[config.mk]
export PLATFORM = asap7
export DESIGN_NAME = mdr_control
export DESIGN_NICKNAME = d
export VERILOG_FILES = /design/src/rtl/mdr_control.sv
export SDC_FILE = /design/constraint.sdc
export NUM_CORES = 1
export LEC_CHECK = 0
export BUFFER_PORTS_ARGS = -buffer_cell BUFx2_ASAP7_75t_R
export CAP_MARGIN = 5
export CORE_MARGIN = 0.75
export CORE_UTILIZATION = 51
export CORNER = BC
export CTS_BUF_LIST = BUFx8_ASAP7_75t_R
export CTS_CLUSTER_DIAMETER = 30
export DETAILED_ROUTE_END_ITERATION = 10
export PLACE_DENSITY_LB_ADDON = 0.2
export SYNTH_ARGS = -nofsm -noshare
export SYNTH_HDL_FRONTEND = slang
export SYNTH_SLANG_ARGS = --single-unit
export TNS_END_PERCENT = 30
[constraint.sdc]
# times in ps, capacitances in fF
create_clock -name clk -period 240 [get_ports clk]
set_clock_uncertainty 5 [all_clocks]
set_input_delay 48 -clock clk [delete_from_list [all_inputs] [get_ports clk]]
set_output_delay 48 -clock clk [all_outputs]
set_load 5 [all_outputs]
[src/rtl/mdr_control.sv]
// Sequencer for the multiply/divide/root datapath: captures X/Y from the shared bus,
// pulses the selected unit's start, waits for its ready (bounded), and latches the result.
// Operation encoding on i_op/o_sel: 0=NON, 1=MULT, 2=DIV, 3=ROOT.
module mdr_control #(
  parameter int DW      = 16,
  parameter int TIMEOUT = 64
) (
  input  logic          clk,
  input  logic          rst,
  input  logic          i_start,
  input  logic [1:0]    i_op,
  input  logic          i_load,
  input  logic [DW-1:0] i_data,
  input  logic [DW-1:0] i_result,
  input  logic [DW-1:0] i_remainder,
  input  logic          i_ready,
  output logic [1:0]    o_sel,
  output logic [DW-1:0] o_op_x,
  output logic [DW-1:0] o_op_y,
  output logic          o_start_mult,
  output logic          o_start_div,
  output logic          o_start_root,
  output logic [DW-1:0] o_result,
  output logic [DW-1:0] o_remainder,
  output logic          o_busy,
  output logic          o_done,
  output logic          o_error
);
  localparam logic [1:0] OP_NON  = 2'd0;
  localparam logic [1:0] OP_MULT = 2'd1;
  localparam logic [1:0] OP_DIV  = 2'd2;
  localparam logic [1:0] OP_ROOT = 2'd3;
  localparam int TW = $clog2(TIMEOUT);
  localparam logic [TW-1:0] T_MAX  = TW'(TIMEOUT - 1);
  // Leaving BUSY on this count makes ERROR land exactly TIMEOUT cycles after START.
  localparam logic [TW-1:0] T_LAST = TW'(TIMEOUT - 2);

  typedef enum logic [2:0] {
    S_IDLE, S_LOAD_X, S_LOAD_Y, S_START, S_BUSY, S_DONE, S_ERROR
  } state_t;

  state_t        state, state_nxt;
  logic [1:0]    op;
  logic [TW-1:0] timer;
  logic          idle_like, accept;

  assign idle_like = (state == S_IDLE) || (state == S_DONE) || (state == S_ERROR);
  assign accept    = idle_like && i_start && (i_op != OP_NON);

  always_ff @(posedge clk or negedge rst) begin
    if (!rst) state <= S_IDLE;
    else      state <= state_nxt;
  end

  always_comb begin
    state_nxt = state;
    case (state)
      S_IDLE, S_DONE, S_ERROR:
        if (accept) state_nxt = S_LOAD_X;
      S_LOAD_X:
        if (i_load) state_nxt = (op == OP_ROOT) ? S_START : S_LOAD_Y;
      S_LOAD_Y:
        if (i_load) state_nxt = (op == OP_DIV && i_data == '0) ? S_ERROR : S_START;
      S_START:
        state_nxt = S_BUSY;
      S_BUSY:
        if (i_ready)              state_nxt = S_DONE;
        else if (timer == T_LAST) state_nxt = S_ERROR;
      default:
        state_nxt = S_IDLE;
    endcase
  end

  always_ff @(posedge clk or negedge rst) begin
    if (!rst) begin
      op          <= OP_NON;
      o_op_x      <= '0;
      o_op_y      <= '0;
      o_result    <= '0;
      o_remainder <= '0;
      timer       <= '0;
    end else begin
      if (accept) begin
        op          <= i_op;
        o_op_x      <= '0;
        o_op_y      <= '0;
        o_result    <= '0;
        o_remainder <= '0;
      end
      if (state == S_LOAD_X && i_load) o_op_x <= i_data;
      if (state == S_LOAD_Y && i_load) o_op_y <= i_data;
      if (state == S_START) timer <= '0;
      if (state == S_BUSY) begin
        if (i_ready) begin
          o_result    <= i_result;
          o_remainder <= (op == OP_MULT) ? '0 : i_remainder;
        end else if (timer != T_MAX) begin
          timer <= timer + 1'b1;
        end
      end
    end
  end

  always_comb begin
    o_sel        = OP_NON;
    o_busy       = 1'b0;
    o_done       = 1'b0;
    o_error      = 1'b0;
    o_start_mult = 1'b0;
    o_start_div  = 1'b0;
    o_start_root = 1'b0;
    case (state)
      S_LOAD_X, S_LOAD_Y, S_BUSY: begin
        o_sel  = op;
        o_busy = 1'b1;
      end
      S_START: begin
        o_sel        = op;
        o_busy       = 1'b1;
        o_start_mult = (op == OP_MULT);
        o_start_div  = (op == OP_DIV);
        o_start_root = (op == OP_ROOT);
      end
      S_DONE: begin
        o_sel  = op;
        o_done = 1'b1;
      end
      S_ERROR: o_error = 1'b1;
      default: ;
    endcase
  end
endmodule

==> flow_summary.toml, run 1 <==
[worst_hold_path]
hold_path_class = "primary input to flop"
worstHoldPathCells = 2
min_to = "o_remainder[2]$_DFF_PN0_"
hp-start = "i_remainder[2]"

[detailed_routing]
drc_errors = 0
routedWlPerCell_um = 1.72
wl_um = 1120
vias = 4134
first_iter_violations = 58
vias_per_cell = 6.37
detail-route-antenna-nets = 0
drt_pre_antenna_iters = 4

[timing]
tightestPinTransition_ps = 116
hold_viol_final = 0
setup_viol = 0
setup_slack_ps = 5.05
slew_headroom_pct = 63.7
timing.final.crit_share_pct = 97.9
slew_viol_final = 0
fmax_ghz = 4.26
period_minus_slack_ps = 235
rsz0062_at_grt = "true"

[floorplanning]
placement_rows = 37
core_um2 = 102
io-pin-count = 127
die-area_um2 = 139
die_width_um = 11.8
initial_core_util_pct = 52.8
die_h_um = 11.8

[clock_network]
cts_tree = "done"
h-tree-depth = 3
cts_buffers = 9
clock-sinks = 75
cts_buffer_depth = 2
clk_latency_ps = 40
cts.reportedPaths.clkPinSlew_ps = 13
cts_root_buf = "BUFx8"

[setup_path]
cp.required_ps = 187
r2r-start = "state[0]$_DFFE_PN0P_"
critPathMaxFanout = 6
reg2reg_slack_ps = 13
arrival_ps = 182
rr_worst_depth = 8
critPathKind = "flop to output pin"
endpoint_kind = "output pin"
worstReg2RegEnd = "o_op_x[2]$_DFFE_PN0P_"
startpoint_type = "flop"

[synthesis]
synth.area.top_cells = "DFFASRHQNx1, OAI21x1, OA21x2"
yosysSeqAreaShare_pct = 52.5
ys_seq_elements = 75
yosysUniqueCellTypes = 30
syn_inst = 361
yosys_warnings = 1
yosysTopAreaCellShare_pct = 52.5
synthArstFlopShare_pct = 100
synth_flop_cell = "DFFASRHQNx1"
synth_top_cell_by_area = "DFFASRHQNx1"
synth_top_cells_by_count = "DFFASRHQNx1, INVx1, OA21x2"
synthesis.area_um2 = 54.2
syn_area_per_cell_um2 = 0.150

[grt]
grt_pass1_wl_um = 1790
grt_pass1_vias = 3995
grt_max_degree = 33
track_usage_pct = 9.92
overflow = 0

[finish]
diodes = 0
fin_cells = 649
nNetsFinal = 625
area_growth_pct = 30.7
fillers = 589
drive_gt1_share_pct = 40.9
design_area_um2 = 70.8

[power]
power_frac_seq_pct = 30.4
combPwrFrac_pct = 56.4
power_density_nw_per_um2 = 41500
peakVddDrop_mv = 15.8
netSwitchingFraction_pct = 42.2
net-switching-power_mw = 1.24
p_leak_nw = 31.6
pwr-share-clk_pct = 13.2
internal_power_mw = 1.70

[placement]
place_inst = 626
dp_hpwl_um = 854
dpl_cell_area_um2 = 67.8
portBuffers = 126
globalplace.congestion = 0.556
pre_cts_slack_ps = 25.1

[run]
drv_cap = 0

[status]
status = "finished, final reports clean"
cells by family after synthesis:
| group | after synthesis | share of synthesized area (%) |
|---|---|---|
| compound gates | 142 | 28.6 |
| buf+inv | 100 | 11.0 |
| simple gates | 39 | 6.68 |
| other cells | 1 | 0.0808 |
| fa+ha+maj | 1 | 0.242 |
| xor+xnor | 3 | 0.889 |
| flops | 75 | 52.5 |
power by group through the flow:
stage / Combinational, mW / Clock, mW / Sequential [mW]
6_report: 1.66 / 0.387 / 0.893
5_1_grt: 1.72 / 0.403 / 0.904
4_1_cts: 1.65 / 0.390 / 0.894
3_3_place_gp: 1.59 / 0 / 0.907
2_1_floorplan: 1.31 / 0 / 0.886
3_5_place_dp: 1.61 / 0 / 0.913
layout make-up:
class	instances	area [µm²]	share of cell area, %
Timing Repair Buffer	147	11.5	16.2
Multi-Input combinational cell	185	19.8	27.9
Sequential cell	75	28.4	40.2
Tap cell	74	2.16	3.05
Clock buffer	11	1.92	2.72
Tie cell	75	3.28	4.63
Clock inverter	5	0.335	0.474
Inverter	77	3.43	4.84
state kept, by name, summed over array words and instances (netlist names):
signal and count:
o_op_x 16, o_op_y 16, o_remainder 16, o_result 16, timer 6, state 3, op 2
per-layer routing:
layer  wire length (µm)  GRT usage, %  vias to the layer above
M1                    -             -                     1547
M7                    0             0                        -
M3                  541          19.6                      278
M4                  122          3.69                       75
M2                  388          21.5                     2234
M6                    0             0                        0
M5                   66          4.34                        0
worst max-delay path: stages (launching register included):
cell and delay [ps]:
DFFASRHQNx1 46, INVx2 13, OR3x2 32, INVx2 12, AND3x1 19, BUFx3 17
per-stage QoR:
stage	utilization (%)	TNS [ps]	hold slack, ps	power (mW)
6_report	69.1	0	13.7	2.94
5_1_grt	69.1	-1.02	12.2	3.03
4_1_cts	68.8	0	13.2	2.93
3_5_place_dp	66.2	0	35.2	2.52
3_3_place_gp	66.2	0	35.0	2.50
2_1_floorplan	-	0	26.1	2.19
timing repair:
| item | CTS | global route |
|---|---|---|
| setup buffers | 4 | 3 |
| cloned | 0 | 0 |
| gates resized for setup | 5 | 1 |
| pin swaps | 1 | 1 |
| setup endpoints to repair | 5 | 5 |
| hold buffers | 0 | 0 |
worst max path at each step:
| stage | from | end | slack [ps] |
|---|---|---|---|
| 6_report | state[2]$_DFFE_PN0P_ | o_start_root | 5 |
| 5_1_grt | state[2]$_DFFE_PN0P_ | o_start_mult | -0.9 |
| 4_1_cts | state[2]$_DFFE_PN0P_ | o_start_root | 0.2 |
| 3_5_place_dp | state[0]$_DFFE_PN0P_ | o_remainder[10]$_DFF_PN0_ | 25 |
| 3_3_place_gp | state[0]$_DFFE_PN0P_ | o_remainder[10]$_DFF_PN0_ | 28 |
| 2_1_floorplan | state[0]$_DFFE_PN0P_ | o_start_div | 36 |
placed cells by master (no fill, tap or decap):
cell type,count
NOR2x1,4
OR3x2,1
BUFx8,11
MAJx2,1
AND4x1,2
TIEHIx1,75
OR3x1,8
AND3x1,7
XNOR2x2,2
INVx5,1
XOR2x2,1
OA21x2,56
INVx1,74
AO32x1,18
BUFx6f,7
OAI21x1,52
AO21x2,1
OR4x1,8
AND2x2,3
AO22x1,1
NAND2x1,4
AOI21x1,1
AOI211x1,1
AND2x4,1
INVx3,1
BUFx2,123
DFFASRHQNx1,75
BUFx3,17
INVx2,6
AO21x1,10
OA211x2,2
OR2x2,1
(Power assumes the default switching activity.)
==> inputs of run 2 (changes only) <==
--- a/config.mk
+++ b/config.mk
@@ -10,9 +10,10 @@
 export CORE_MARGIN = 0.75
 export CORE_UTILIZATION = 51
 export CORNER = BC
-export CTS_BUF_LIST = BUFx8_ASAP7_75t_R
+export CTS_BUF_LIST = BUFx16f_ASAP7_75t_R
 export CTS_CLUSTER_DIAMETER = 30
 export DETAILED_ROUTE_END_ITERATION = 10
+export GPL_ROUTABILITY_DRIVEN = 0
 export PLACE_DENSITY_LB_ADDON = 0.2
 export SYNTH_ARGS = -nofsm -noshare
 export SYNTH_HDL_FRONTEND = slang
==> flow_summary.toml, run 2 (synthesis results as in run 1) <==
[detailed_routing]
first_iter_violations = 67
routedWlPerCell_um = 1.73
wl_m3_um = 541
vias_per_cell = 6.41
detail-route-antenna-nets = 0
wl_m2_um = 395
top_layer = "M5"
vias = 4157
drc_errors = 0
drt_pre_antenna_iters = 4
wl_m4_um = 117
wl_um = 1120

[timing]
hold_viol_final = 0
fmax_ghz = 4.28
tightestPinTransition_ps = 118
slew_viol_final = 0
slew_headroom_pct = 63.1
setup_viol = 0
period_minus_slack_ps = 234
timing.final.crit_share_pct = 97.4
holdWs_ps = 17.3
tns_ps = 0
setup_slack_ps = 6.16
rsz0062_at_grt = "false"

[power]
power_density_nw_per_um2 = 43300
power_mw = 3.11
peakVddDrop_mv = 16.2
p_leak_nw = 32.8

[placement]
place_inst = 626
dpl_cell_area_um2 = 67.8
dp_hpwl_um = 854
pre_cts_slack_ps = 25.1
portBuffers = 126

[finish]
final_cell_mix = "BUFx2, DFFASRHQNx1, TIEHIx1, INVx1, OA21x2"
fin_cells = 649
diodes = 0
nNetsFinal = 625
layout_commonest_cell = "BUFx2"
final_util_pct = 70.1
fillers = 591
area_growth_pct = 32.6
drive_gt1_share_pct = 40.9
design_area_um2 = 71.8

[floorplanning]
die-area_um2 = 139
die_h_um = 11.8
io-pin-count = 127
die_width_um = 11.8
initial_core_util_pct = 52.8
core_um2 = 102
placement_rows = 37

[grt]
grt_pass1_vias = 3993
track_usage_pct = 9.94
grt_max_degree = 33
overflow = 0
grt_pass1_wl_um = 1790

[clock_network]
cts.reportedPaths.clkPinSlew_ps = 9
cts_buffers = 9
cts_root_buf = "BUFx16f"
cts_buffer_depth = 2
clk_latency_ps = 37
cts_tree = "done"
clock-sinks = 75
h-tree-depth = 3

[worst_hold_path]
hold_path_class = "primary input to flop"

[setup_path]
crit_top_cell = "INVx2"
cp.required_ps = 187
slowest_stage = "DFFASRHQNx1"
critPathMaxFanout = 6
startpoint_type = "flop"
cp_cell_sequence = "INVx2, OR3x2, INVx2, AND3x1, BUFx2"
critPathKind = "flop to output pin"
endpoint_kind = "output pin"
slowest_delay_ps = 45
arrival_ps = 181

[run]
drv_cap = 0

[status]
status = "finished, final reports clean"
-- run 2: cell types whose count changed in the layout (fill, tap and decap cells not counted) --
| cell | change |
|---|---|
| INVx2 | +2 |
| BUFx2 | +3 |
| BUFx3 | -3 |
| BUFx16f | +9 |
| BUFx8 | -11 |
-- run 2: what timing repair did --
action / in CTS / in global routing
setup buffers: 4 / 3
setup endpoints to repair: 5 / 5
pin swaps: 0 / 1
hold buffers: 0 / 0
gates resized for setup: 2 / 1
-- run 2: path summary, 6_finish.rpt --
check                                startpoint                         to  slack, ps  cells past startpoint
max reg2reg                state[1]$_DFFE_PN0P_  o_remainder[10]$_DFF_PN0_         21                      5
max                        state[2]$_DFFE_PN0P_               o_start_root          6                      5
max in group asynchronous                   rst      o_op_x[9]$_DFFE_PN0P_        137                      2
min                             i_remainder[14]  o_remainder[14]$_DFF_PN0_         17                      2
min reg2reg                  timer[5]$_DFF_PN0_         timer[5]$_DFF_PN0_         35                      1
min in group asynchronous                   rst         timer[2]$_DFF_PN0_         19                      1
-- run 2: power breakdown --
group          switching (mW)  total [mW]  leakage [nW]  internal, mW
sequential              0.150       0.895          8.29         0.746
combinational           0.917        1.66          21.3         0.740
clock                   0.207       0.558          3.21         0.351
total                    1.27        3.11          32.8          1.84
-- run 2: final cells by class --
type                            instances  area [µm²]  area share (%)
Timing Repair Buffer                  147        11.4            15.9
Clock inverter                          7       0.452           0.629
Multi-Input combinational cell        185        19.8            27.5
Sequential cell                        75        28.4            39.6
Clock buffer                            9        2.89            4.02
Inverter                               77        3.43            4.77
Tap cell                               74        2.16            3.00
Tie cell                               75        3.28            4.57
-- run 2: routing by layer --
layer  vias up  track usage (%)
M1        1547                -
M2        2254             21.9
M3         276             19.4
M4          80             3.64
M5           0             4.31
M6           0                0
M7           -                0
-- run 2: critical path, delay by kind of cell, from the launching register on --
family                 cells  cell delay, ps
buffers and inverters      3              45
DFF                        1              45
and+or+nand+nor            2              52
